### src/rtl/edge_sync_pkg.sv
// Shared constants and helpers for the multi-channel edge pulse synchroniser.
package edge_sync_pkg;

   localparam int EDGE_RISE = 0;
   localparam int EDGE_FALL = 1;
   localparam int EDGE_BOTH = 2;

   function automatic int clog2(input int value);
      int r;
      r = 0;
      while ((1 << r) < value) r++;
      return r;
   endfunction

endpackage

### src/rtl/edge_sync_chan.sv
// One channel: synchroniser chain, persistence filter, edge pulse and
// saturating event counter with sticky overflow.
module edge_sync_chan
   import edge_sync_pkg::*;
#(
   parameter int SYNC_STAGES = 2,
   parameter int FILTER      = 3,
   parameter int EDGE_MODE   = EDGE_RISE,
   parameter int CNT_W       = 8
) (
   input  logic             clk_i,
   input  logic             rst_n_i,
   input  logic             din_i,
   input  logic             clr_i,
   output logic             dout_o,
   output logic             level_o,
   output logic [CNT_W-1:0] cnt_o,
   output logic             ovf_o
);

   localparam int FCNT_W = (clog2(FILTER) < 1) ? 1 : clog2(FILTER);
   localparam logic [FCNT_W-1:0] FCNT_LAST = FCNT_W'(FILTER - 1);

   logic [SYNC_STAGES-1:0] sync_q;
   logic [FCNT_W-1:0]      fcnt_q, fcnt_d;
   logic                   level_q, level_d;
   logic                   dout_q, dout_d;
   logic [CNT_W-1:0]       cnt_q, cnt_d;
   logic                   ovf_q, ovf_d;
   logic                   mismatch, accept;
   logic [CNT_W-1:0]       cnt_base;

   always_comb begin
      mismatch = sync_q[SYNC_STAGES-1] ^ level_q;
      accept   = mismatch && (fcnt_q == FCNT_LAST);
      fcnt_d   = (mismatch && !accept) ? fcnt_q + FCNT_W'(1) : '0;
      level_d  = level_q ^ accept;
      dout_d   = accept && ((EDGE_MODE == EDGE_BOTH) ||
                            (EDGE_MODE == EDGE_RISE && !level_q) ||
                            (EDGE_MODE == EDGE_FALL &&  level_q));
      // Clear takes effect first so a coincident event still counts as one.
      cnt_base = clr_i ? '0 : cnt_q;
      ovf_d    = clr_i ? 1'b0 : ovf_q;
      cnt_d    = cnt_base;
      if (dout_d) begin
         if (&cnt_base) ovf_d = 1'b1;
         else           cnt_d = cnt_base + CNT_W'(1);
      end
   end

   always_ff @(posedge clk_i or negedge rst_n_i) begin
      if (!rst_n_i) begin
         sync_q  <= '0;
         fcnt_q  <= '0;
         level_q <= 1'b0;
         dout_q  <= 1'b0;
         cnt_q   <= '0;
         ovf_q   <= 1'b0;
      end else begin
         sync_q  <= {sync_q[SYNC_STAGES-2:0], din_i};
         fcnt_q  <= fcnt_d;
         level_q <= level_d;
         dout_q  <= dout_d;
         cnt_q   <= cnt_d;
         ovf_q   <= ovf_d;
      end
   end

   assign dout_o  = dout_q;
   assign level_o = level_q;
   assign cnt_o   = cnt_q;
   assign ovf_o   = ovf_q;

endmodule

### src/rtl/multi_edge_pulse_sync.sv
// Multi-channel asynchronous-input edge detector: one edge_sync_chan per bit,
// counters flattened onto a single bus.
module multi_edge_pulse_sync
   import edge_sync_pkg::*;
#(
   parameter int WIDTH       = 4,
   parameter int SYNC_STAGES = 2,
   parameter int FILTER      = 3,
   parameter int EDGE_MODE   = EDGE_RISE,
   parameter int CNT_W       = 8
) (
   input  logic                   clk_i,
   input  logic                   rst_n_i,
   input  logic [WIDTH-1:0]       din_i,
   input  logic                   clr_i,
   output logic [WIDTH-1:0]       dout_o,
   output logic [WIDTH-1:0]       level_o,
   output logic [WIDTH*CNT_W-1:0] cnt_o,
   output logic [WIDTH-1:0]       ovf_o
);

   if (EDGE_MODE < EDGE_RISE || EDGE_MODE > EDGE_BOTH || SYNC_STAGES < 2 || FILTER < 1)
   begin : g_bad_param
      $error("multi_edge_pulse_sync: illegal EDGE_MODE, SYNC_STAGES or FILTER");
   end

   for (genvar i = 0; i < WIDTH; i++) begin : g_chan
      edge_sync_chan #(
         .SYNC_STAGES (SYNC_STAGES),
         .FILTER      (FILTER),
         .EDGE_MODE   (EDGE_MODE),
         .CNT_W       (CNT_W)
      ) u_chan (
         .clk_i   (clk_i),
         .rst_n_i (rst_n_i),
         .din_i   (din_i[i]),
         .clr_i   (clr_i),
         .dout_o  (dout_o[i]),
         .level_o (level_o[i]),
         .cnt_o   (cnt_o[i*CNT_W +: CNT_W]),
         .ovf_o   (ovf_o[i])
      );
   end

endmodule

### config.mk
export PLATFORM = asap7
export DESIGN_NAME = multi_edge_pulse_sync
export DESIGN_NICKNAME = d
export VERILOG_FILES = /design/src/rtl/edge_sync_pkg.sv /design/src/rtl/edge_sync_chan.sv /design/src/rtl/multi_edge_pulse_sync.sv
export SDC_FILE = /design/constraint.sdc
export NUM_CORES = 1
export LEC_CHECK = 0
export BUFFER_PORTS_ARGS = -buffer_cell BUFx2_ASAP7_75t_R
export CAP_MARGIN = 0
export CORE_MARGIN = 1.5
export CORE_UTILIZATION = 45
export CORNER = BC
export DETAILED_ROUTE_END_ITERATION = 6
export PLACE_DENSITY = 0.67
export SLEW_MARGIN = 10
export SYNTH_ARGS = -nofsm -noshare
export SYNTH_HDL_FRONTEND = slang
export SYNTH_SLANG_ARGS = --single-unit
export TNS_END_PERCENT = 100
### constraint.sdc
# times in ps, capacitances in fF
create_clock -name clk_i -period 400 [get_ports clk_i]
set_input_delay 80 -clock clk_i [delete_from_list [all_inputs] [get_ports clk_i]]
set_output_delay 80 -clock clk_i [all_outputs]
set_load 1 [all_outputs]
==> impl_results.md, run 1 <==
- Synth Area per Inst: 0.146 um^2
- Post-CTS sizing: 0
- Largest delay contributor family on the critical path: simple AND/OR/NAND/NOR gates
- Vias in the first global route: 2591
- Most frequent cell after synthesis: INVx1
- CTS root buffer: BUFx2
- Final worst-path cycle share: 60.9%
- Required time worst endpoint: 430 ps
- Final Hold Slack: 31.0 ps
- Critical path fanouts, max: 27
- Worst skew pair latency: 45 ps
- CP max-delay cell: OR5x1
- Routability congestion estimate: 0.513
- Seq/Total Area, Yosys: 52.2%
- DR WL M3: 350 um
- Critical Path End Type: flip-flop
- Hold_buf cts: 0
- Commonest cells in the netlist: INVx1 (65), DFFASRHQNx1 (60), BUFx2 (20)
- Pins Over Slew Limit: 0
- IO Pins: 51
- Ranking of synthesized cells by area: DFFASRHQNx1 (52%), INVx1 (6.5%), NOR2x1 (3.6%)
- Die H: 12.8 um
- Initial drt markers: between 50 and 60
- Largest stage delay, worst path: 46 ps
- DRT antenna net count: 0
- All-Layer GR Usage: under 10%
- Post-Syn Area: approximately 44 um^2
- Std-Cell Rows: 35
- Via/cell ratio: between 6 and 7
- Pleak: approximately 23 nW
- Die area: 165 um^2
- Sum Neg Setup Slack: 0 ps
- Number of diodes: 0
- Area growth from synthesis to layout: 19.1%
- Largest net degree at the start of global routing: roughly 60
- Peak supply drop: about 2.6 mV
- Worst setup SP type: primary input
- Fin util: 56.2%
- CP Class: in -> reg
- Initial DRT Pass Iterations: 4
- Final Hold Vio Count: 0
- Synthesized flop and latch total: 60
- CTS tree: built
- Wl on M2: 305 um
- H-Tree Level Count: 3
- Post-CTS setup buffer count: 0
- Clk slew on worst S/H paths: 24 ps
- Crit-path cells: BUFx2 > BUFx3 > OR5x1 > NOR2x1 > OR4x1 > XNOR2x2
- DRC Markers: 0
- Top cell type's share of synthesized area: 52.2%
- Final nets: 404
- WP buf/inv: 2
- Max transition margin: 36.3%
- Die W: about 13 um
- Worst hold-check path type: in -> reg
- Hpwl dp: between 500 and 600 um
- Global-route wire length before repair: approximately 1200 um
- Global route overflow: 0
- Number of library cell types mapped by synthesis: 30
- Syn Inst Count: 299
- WL/cell: 1.59 um
- Status: complete, no violations
- Asr flop ratio synth: 100%
- Final setup vio count: 0
- Clock net sink count: 60
- Fin crit period: 244 ps
- Fmax: 4100 MHz
- Routed wl M4: 64 um
- Clock buffer depth: 2
- Vias: approximately 2900
- Placed cells: between 400 and 500
- Core Footprint: 92.4 um^2
- RSZ-0062 raised after global routing: false
- Top FF cell, synth: DFFASRHQNx1
- Share of cells above drive strength 1: 26.9%
- Initial Utilization: 47.2%
- Max-cap viol count: 0
- Yosys synthesis warning count: 1
- Cell Count, Final, Fillers Out: about 470
- Crit path arrival time: around 270 ps
- Synth area leader: DFFASRHQNx1
- CTS buffer count: 9
- Worst Clk Skew: 3.99 ps
- Tightest Pin Transition: 204 ps
- Total wire length: 749 um
- Port buffer count: 50
- P per Cell Area: 9890 nW/um^2
## sequential cells by signal, summed over array words and instances, names as in the netlist
name                   flops
g_chan.u_chan.level_o      4
g_chan.u_chan.ovf_o        4
g_chan.u_chan.cnt_o       32
g_chan.u_chan.fcnt_q       8
g_chan.u_chan.dout_o       4
g_chan.u_chan.sync_q       8
## report_power, final
group / switching (mW) / internal, mW
Combinational: 0.0586 / 0.0579
Clock: 0.0832 / 0.0941
Sequential: 0.0311 / 0.188
## kinds of logic after synthesis
family,synth area share (%)
XOR/XNOR,4.05
other,0.100
AND/OR/NAND/NOR,20.8
buffers and inverters,10.5
AO/OA/AOI/OAI,12.4
flip-flops,52.2
## path summary, 6_finish.rpt
kind	startpoint	to	slack, ps	cells past startpoint
max	clr_i	g_chan[2].u_chan.cnt_o[3]	156	6
min	din_i[2]	g_chan[2].u_chan.sync_q[0]	31	1
max reg2reg	g_chan[2].u_chan.cnt_o[0]	g_chan[2].u_chan.cnt_o[7]	191	4
min reg2reg	g_chan[0].u_chan.sync_q[0]	g_chan[0].u_chan.sync_q[1]	32	1
max in group asynchronous	rst_n_i	g_chan[3].u_chan.dout_o	285	1
min in group asynchronous	rst_n_i	g_chan[1].u_chan.fcnt_q[1]	69	1
## routing by layer
| layer | part of all wire, % | GRT usage, % |
|---|---|---|
| M2 | 41 | 13.1 |
| M3 | 47 | 10.9 |
| M4 | 8.5 | 2.54 |
| M5 | 3.7 | 1.79 |
| M6 | 0 | 0 |
| M7 | 0 | 0 |
## stage by stage
| stage | setup WS (ps) | cell area, um^2 | total power, mW |
|---|---|---|---|
| floorplan | 185 | 46.1 | 0.321 |
| global placement | 120 | 50.2 | 0.339 |
| detailed placement | 117 | 50.2 | 0.342 |
| CTS | 164 | 51.9 | 0.517 |
| global route | 157 | 51.9 | 0.535 |
| finish | 156 | 51.9 | 0.513 |
## cell usage in the layout (no fill, tap or decap), types with 2 or more instances in the layout
cell type | Yosys | final
NOR3x1 | 2 | 2
TIEHIx1 | 1 | 60
OA21x2 | 11 | 11
BUFx2 | 20 | 59
AND5x1 | 3 | 3
XOR2x2 | 4 | 4
NOR2x1 | 18 | 18
AND3x1 | 15 | 15
OR3x1 | 9 | 9
OAI22x1 | 8 | 8
XNOR2x2 | 7 | 7
AND2x2 | 3 | 3
NAND2x1 | 4 | 4
OR2x2 | 10 | 10
BUFx12 | 0 | 3
AO21x1 | 7 | 7
AND4x1 | 3 | 3
OR5x1 | 12 | 12
INVx1 | 65 | 65
AOI21x1 | 4 | 4
OA211x2 | 5 | 5
DFFASRHQNx1 | 60 | 60
OR4x1 | 11 | 11
OAI21x1 | 8 | 8
## layout make-up
| class | instances | area, um^2 |
|---|---|---|
| fill | 527 | 40.5 |
| tie | 60 | 2.62 |
| timing repair buffer | 51 | 3.73 |
| clock inverter | 2 | 0.160 |
| tap | 70 | 2.04 |
| inverter | 65 | 2.84 |
| sequential | 60 | 22.7 |
| multi-input combinational | 150 | 16.2 |
| clock buffer | 13 | 1.53 |
Note: power is estimated with default switching activity, not from simulation.
==> inputs of run 2 (changes only) <==
Settings changed: ABC_AREA set to 1, PLACE_DENSITY 0.67 to 0.66.
Clock period 400 ps to 255 ps, I/O delays scaled along.
==> run 2 against run 1 <==
Effect of this change:
- clock skew is 0.11 ps lower
- count of clock-buffer cells in the layout rose by 1
- flip-flop and latch count did not move
- critical path depth shrank 4
- sequential share of layout area fell by 5.3 points
- synthesized cell count is 18% higher
- first-iteration DRC count rose by 31%
- global-route usage grew 0.051 points
- via count grew 5.8%
- sequential power grew 53%
- critical path type is now reg -> out
- highest routed layer unchanged
==> impl_results.md, run 2 <==
- Synth Area per Inst: 0.141 um^2 (-2.9%)
- DRC Markers: 0 (unchanged)
- Final Hold Vio Count: 0 (unchanged)
- Top FF cell, synth: DFFASRHQNx1
- Clock buffer depth: 2 (unchanged)
- Internal power: 0.517 mW (+52%)
- DRT antenna net count: 0 (unchanged)
- Commonest cells in the netlist: INVx1 (68), DFFASRHQNx1 (60), NOR2x1 (49)
- Critical path fanouts, max: 4 (-85%)
- Synth area leader: DFFASRHQNx1
- Port buffer count: 50 (unchanged)
- Post-synthesis simple-gate area fraction: 30.9% (+10 points)
- Total wire length: 792 um (+5.7%)
- Final setup vio count: 0 (unchanged)
- Commonest non-fill, non-tap cells in the layout: INVx1 (68), BUFx2 (64), DFFASRHQNx1 (60), TIEHIx1 (60), NOR2x1 (49)
- Max reg flops: 32 (unchanged)
- CTS tree: built
- CP Class: reg -> out
- Post-Syn Area: 49.8 um^2 (+14%)
- Comb power frac: 24.5% (+1.8 points)
- Post-route design area: 59.0 um^2 (+14%)
- Final Hold Slack: 11.1 ps (-19.9 ps)
- Worst setup SP type: flip-flop
- Fmax: 5150 MHz
- Vias in the first global route: 2955 (+14%)
- Worst skew pair latency: 46 ps (about the same)
- Asr flop ratio synth: 100% (unchanged)
- CTS buffer count: 9 (unchanged)
- Pins Over Slew Limit: 0 (unchanged)
- Critical Path End Type: output port
- H-Tree Level Count: 3 (unchanged)
- R2R cell count: 7 (+3)
- Routability congestion estimate: 0.510 (-0.68%)
- Final nets: 470 (+16%)
- Pleak: 26.5 nW (+15%)
- Die W: 13.5 um (+5.3%)
- Global-route wire length before repair: 1350 um (+9.0%)
- P per Cell Area: 13600 nW/um^2 (+37%)
- Hpwl dp: 615 um (+10%)
- Area post-placement: 57.1 um^2 (+14%)
- Die H: 13.5 um (+5.3%)
- Std-Cell Rows: 38 (+8.6%)
- Crit path from: g_chan[3].u_chan.cnt_o[2]
- Required time worst endpoint: 204 ps (-226 ps)
- Crit-path cells: INVx1 > BUFx2
- Post-CTS sizing: 0 (unchanged)
- Largest family of logic cells by synthesized area: simple AND/OR/NAND/NOR gates
- Clk slew on worst S/H paths: 23 ps (about the same)
- Clock net sink count: 60 (unchanged)
- Syn Inst Count: 352 (+18%)
- Max-cap viol count: 0 (unchanged)
- Top cell type's share of synthesized area: 45.7% (-6.5 points)
- CTS root buffer: BUFx2
- Xor-xnor portion of the synthesized cell area: 4.98% (+0.93 points)
- Number of diodes: 0 (unchanged)
- Commonest non-fill, non-tap cell in the layout: INVx1
- Largest net degree at the start of global routing: 39 (-36%)
- Largest stage delay, worst path: 62 ps (+16 ps)
- Core Footprint: 107 um^2 (+16%)
- Initial drt markers: 72 (+31%)
- Crit path arrival time: 143 ps (-130 ps)
- Adder-cell share of the synthesized area: 0% (unchanged)
- Sw Share: 35.4% (+1.7 points)
- CP max-delay cell: DFFASRHQNx1
- Max transition margin: 72.0% (+36 points)
- Via/cell ratio: 5.63 (-8.4%)
- Die area: 183 um^2 (+11%)
- Start of the worst register-to-register path: g_chan[1].u_chan.fcnt_q[0]
- Most frequent cell after synthesis: INVx1
- Sequential Power Share: 42.0% (-0.7 points)
- Seq/Total Area, Yosys: 45.7% (-6.5 points)
- Sum Neg Setup Slack: 0 ps (unchanged)
- IO Pins: 51 (unchanged)
- Synthesized flop and latch total: 60 (unchanged)
- Psw: 0.283 mW (+64%)
- Compound-Gate Fraction of Synth Area: 9.11% (-3.2 points)
- Vias: 3065 (+5.8%)
- Fin crit period: 194 ps
- Initial DRT Pass Iterations: 3 (-1)
- Number of library cell types mapped by synthesis: 30 (unchanged)
- Tightest Pin Transition: 89.6 ps (-114 ps)
- Clock power share: 33.5% (-1.0 points)
- Ranking of synthesized cells by area: DFFASRHQNx1 (46%), NOR2x1 (8.6%), NAND2x1 (7.9%)
- Global route overflow: 0 (unchanged)
- RR Endpoint: g_chan[1].u_chan.cnt_o[4]
- Area growth from synthesis to layout: 18.6%
- RSZ-0062 raised after global routing: false
- WL/cell: 1.46 um (-8.4%)
- Worst hold-check path type: in -> async
- Initial Utilization: 46.3% (-0.83 points)
- Final worst-path cycle share: about 76%
- Yosys synthesis warning count: 1 (unchanged)
- Reg2Reg Setup Slack: 76 ps (-116 ps)
- Share of cells above drive strength 1: 25.9% (-1.1 points)
- Peak supply drop: 5.84 mV (+120%)
- All-Layer GR Usage: 5.80% (+0.051 points)
- Overall Power: 0.800 mW (+56%)
- Status: complete, no violations
- Worst Clk Skew: 3.88 ps (-0.112 ps)
-- run 2: changes by cell type in the layout (fill, tap and decap cells not counted), moves of 9 or more --
cell | before | now
NAND2x1 | 4 | 45
NOR2x1 | 18 | 49
NOR2x2 | 0 | 18
NOR3x1 | 2 | 11
OR2x2 | 10 | 1
OR3x1 | 9 | 0
OR4x1 | 11 | 1
OR5x1 | 12 | 0
-- run 2: per-layer routing --
metal  wire, um  vias up  track usage [%]
M6            0        0                0
M5           33        0             2.67
M7            0        -                0
M4           70       38             2.06
M3          375      139             10.8
M1            -     1205                -
M2          312     1683             13.1
-- run 2: area by class of cell --
type / count / area (um^2)
clock buffers: 14 / 1.49
clock inverters: 2 / 0.175
fillers: 597 / 48.4
inverters: 70 / 3.09
multi-input cells: 205 / 22.4
flip-flops and latches: 60 / 22.7
well taps: 76 / 2.22
tie cells: 60 / 2.62
repair buffers: 57 / 4.32
-- run 2: power groups by stage --
stage	clock network [mW]	logic (mW)	registers, mW
after floorplan	0	0.170	0.340
after global routing	0.286	0.209	0.340
after detailed placement	0	0.196	0.344
after global placement	0	0.194	0.343
after CTS	0.273	0.197	0.336
final	0.268	0.196	0.336
-- run 2: worst max-delay path, delay by kind of cell (launching register included) --
family                 cells  cell delay [ps]
buffers and inverters      2               36
flip-flops                 1               62
-- run 2: how the worst max path moves through the flow --
stage	slack, ps	to	depth (start not counted)
global placement	31	g_chan[3].u_chan.cnt_o[1]	8
CTS	58	cnt_o[26]	2
finish	61	cnt_o[26]	2
global route	53	cnt_o[26]	2
floorplan	72	g_chan[3].u_chan.cnt_o[1]	8
detailed placement	28	g_chan[3].u_chan.cnt_o[1]	8
-- run 2: cell families after synthesis --
logic type             after synthesis
flip-flops                          60
buffers and inverters               86
other                                1
XOR/XNOR                            15
AO/OA/AOI/OAI                       41
AND/OR/NAND/NOR                    149
-- run 2: repair_timing --
| item | CTS | global route |
|---|---|---|
| setup buffers | 0 | 0 |
| endpoints found under the hold margin | 0 | 4 |
| hold buffers | 0 | 4 |
-- run 2: per-stage QoR --
stage / utilization, % / cells / setup slack, ps
after floorplan: - / 411 / 72.2
after global placement: 53.1 / 524 / 31.3
after detailed placement: 53.1 / 524 / 27.5
after CTS: 54.7 / 540 / 57.7
after global routing: 54.9 / 544 / 52.6
final: 54.9 / 544 / 60.7
==> inputs of run 3 (changes only) <==
Settings changed: ABC_AREA 1 to 0, PLACE_DENSITY 0.66 to 0.67.
Clock period 255 ps to 190 ps, I/O delays scaled along.
==> run 3 against run 2 <==
Effect of this change:
- sequential share of layout area grew 1.7 points
- design area shrank 4.2%
- wire length grew 3.7%
- die area shrank 9.8%
- largest power group unchanged
- hold slack lost 7.3 ps
- flip-flop and latch count is the same
- largest cell class unchanged
- count of clock-buffer cells in the layout shrank 1
- critical endpoint is now g_chan[0].u_chan.cnt_o[7]
==> impl_results.md, run 3 (same netlist as run 1, synthesis figures left out) <==
- CP Class: reg -> reg
- Final nets: 459 (-2.3%)
- DRC Markers: 0 (unchanged)
- Port buffer count: 50 (unchanged)
- Area post-placement: 54.4 um^2 (-4.8%)
- Via/cell ratio: 6.08 (+7.8%)
- Global route overflow: 0 (unchanged)
- Worst Clk Skew: 3.79 ps (-0.0956 ps)
- Pins Over Slew Limit: 0 (unchanged)
- CP max-delay cell: DFFASRHQNx1
- Share of cells above drive strength 1: 35.8% (+10 points)
- P per Cell Area: 18700 nW/um^2 (+38%)
- Global-route wire length before repair: 1340 um (-0.96%)
- Pre-CTS WS: -9.04 ps (-36.6 ps)
- Critical Path End Type: flip-flop
- Hpwl dp: 634 um (+3.2%)
- Final Hold Vio Count: 0 (unchanged)
- DRT antenna net count: 0 (unchanged)
- Tightest Pin Transition: 52.0 ps (-37.6 ps)
- CTS buffer count: 9 (unchanged)
- Die W: 12.8 um (-5.0%)
- Peak supply drop: 4.69 mV (-20%)
- Total wire length: 821 um (+3.7%)
- Pleak: 29.8 nW (+13%)
- WL/cell: 1.56 um (+7.4%)
- Routability congestion estimate: 0.539 (+5.8%)
- Worst setup SP type: flip-flop
- Die area: 165 um^2 (-9.8%)
- Max transition margin: 83.7% (+12 points)
- Final setup vio count: 0 (unchanged)
- Vias in the first global route: 3001 (+1.6%)
- RSZ-0062 raised after global routing: false
- Number of diodes: 0 (unchanged)
- Max reg flops: 32 (unchanged)
- Critical path fanouts, max: 7 (+3)
- Die H: 12.8 um (-5.0%)
- Clk slew on worst S/H paths: 21 ps (-2 ps)
- Max-cap viol count: 0 (unchanged)
- All-Layer GR Usage: 6.24% (+0.44 points)
- Post-route design area: 56.5 um^2 (-4.2%)
- Worst skew pair latency: 44 ps (about the same)
- Initial drt markers: 89 (+24%)
- Largest net degree at the start of global routing: 31 (-21%)
- Commonest non-fill, non-tap cell in the layout: BUFx2
- Std-Cell Rows: 35 (-7.9%)
- Crit path arrival time: 216 ps (+73 ps)
- Sum Neg Setup Slack: 0 ps (unchanged)
- Clock net sink count: 60 (unchanged)
- Largest stage delay, worst path: 47 ps (-14 ps)
- Core Footprint: 92.4 um^2 (-14%)
- H-Tree Level Count: 3 (unchanged)
- Fin crit period: 186 ps
- Initial DRT Pass Iterations: 3 (unchanged)
- Required time worst endpoint: 220 ps (+16 ps)
- Worst hold-check path type: in -> async
- CTS root buffer: BUFx2
- Area growth from synthesis to layout: 29.8%
- Vias: 3190 (+4.1%)
- Fmax: ~5400 MHz
- Final worst-path cycle share: 97.9%
- Initial Utilization: 47.2% (+0.83 points)
- Clock buffer depth: 2 (unchanged)
- Status: complete, no violations
- Commonest non-fill, non-tap cells in the layout: BUFx2 (68), INVx1 (65), DFFASRHQNx1 (60), TIEHIx1 (60), BUFx3 (43)
- Final Hold Slack: 3.81 ps (-7.30 ps)
- CTS tree: built
- IO Pins: 51 (unchanged)
- Setup WS post-layout: 4.04 ps (-56.7 ps)
- Crit-path cells: OR5x1 > OR5x2 > OR3x1 > OAI22x1
==> run 3: changes by cell type in the layout (fill, tap and decap cells not counted), moves of 8 or more <==
| cell | change |
|---|---|
| AOI21x1 | -8 |
| OR2x2 | +9 |
| NOR3x1 | -9 |
| BUFx3 | +42 |
| OR4x1 | +10 |
| NOR2x2 | -18 |
| OR3x1 | +9 |
| NAND2x1 | -41 |
| OR5x1 | +11 |
| NOR2x1 | -31 |
==> run 3: metal layers <==
metal  up-vias  wire (um)  global-route usage [%]
M7           -          0                       0
M6           0          0                       0
M5           0         24                    2.19
M4          35         70                    2.39
M3         169        404                    12.3
M2        1765        320                    13.7
M1        1221          -                       -
==> run 3: layout make-up <==
cell class / count / area (um^2)
Inverter: 65 / 2.84
Tap cell: 70 / 2.04
Timing Repair Buffer: 106 / 8.65
Clock buffer: 13 / 1.36
Multi-Input combinational cell: 150 / 16.2
Fill cell: 509 / 35.8
Tie cell: 60 / 2.62
Sequential cell: 60 / 22.7
Clock inverter: 1 / 0.0729
==> run 3: repair_timing <==
action                                  CTS  global route
resized for setup                         0             1
endpoints found under the setup margin    1             3
pin swaps                                 0             1
hold buffers                              5             4
setup buffers                             1             0
endpoints found under the hold margin    12             4
==> run 3: path summary, 6_finish.rpt <==
kind / start / endpoint / slack [ps] / cells after the start
worst max-delay path: g_chan[0].u_chan.cnt_o[0] / g_chan[0].u_chan.cnt_o[7] / 4 / 4
worst min-delay path: rst_n_i / g_chan[1].u_chan.cnt_o[4] / 4 / 2
worst max register to register: g_chan[0].u_chan.cnt_o[0] / g_chan[0].u_chan.cnt_o[7] / 4 / 4
worst min register to register: g_chan[2].u_chan.sync_q[0] / g_chan[2].u_chan.sync_q[1] / 32 / 1
max in group asynchronous: rst_n_i / g_chan[3].u_chan.cnt_o[3] / 136 / 3
min in group clk_i: din_i[2] / g_chan[2].u_chan.sync_q[0] / 14 / 3
==> run 3: critical path, delay by kind of cell, from the launching register on <==
family	cells	cell delay [ps]
DFF	1	47
and+or+nand+nor	3	112
AOI/OAI and AO/OA	1	12
==> run 3: power breakdown <==
part           switching, mW  internal (mW)  total (mW)
Combinational          0.135          0.138       0.273
Clock                  0.166          0.159       0.325
Sequential            0.0624          0.396       0.459
Total                  0.363          0.693        1.06
==> run 3: per-stage QoR <==
| step | power, mW | utilization (%) | cells |
|---|---|---|---|
| after floorplan | 0.676 | - | 358 |
| after global placement | 0.730 | 58.8 | 501 |
| after detailed placement | 0.735 | 58.8 | 501 |
| after CTS | 1.06 | 60.9 | 521 |
| after global routing | 1.09 | 61.2 | 525 |
| final | 1.06 | 61.2 | 525 |
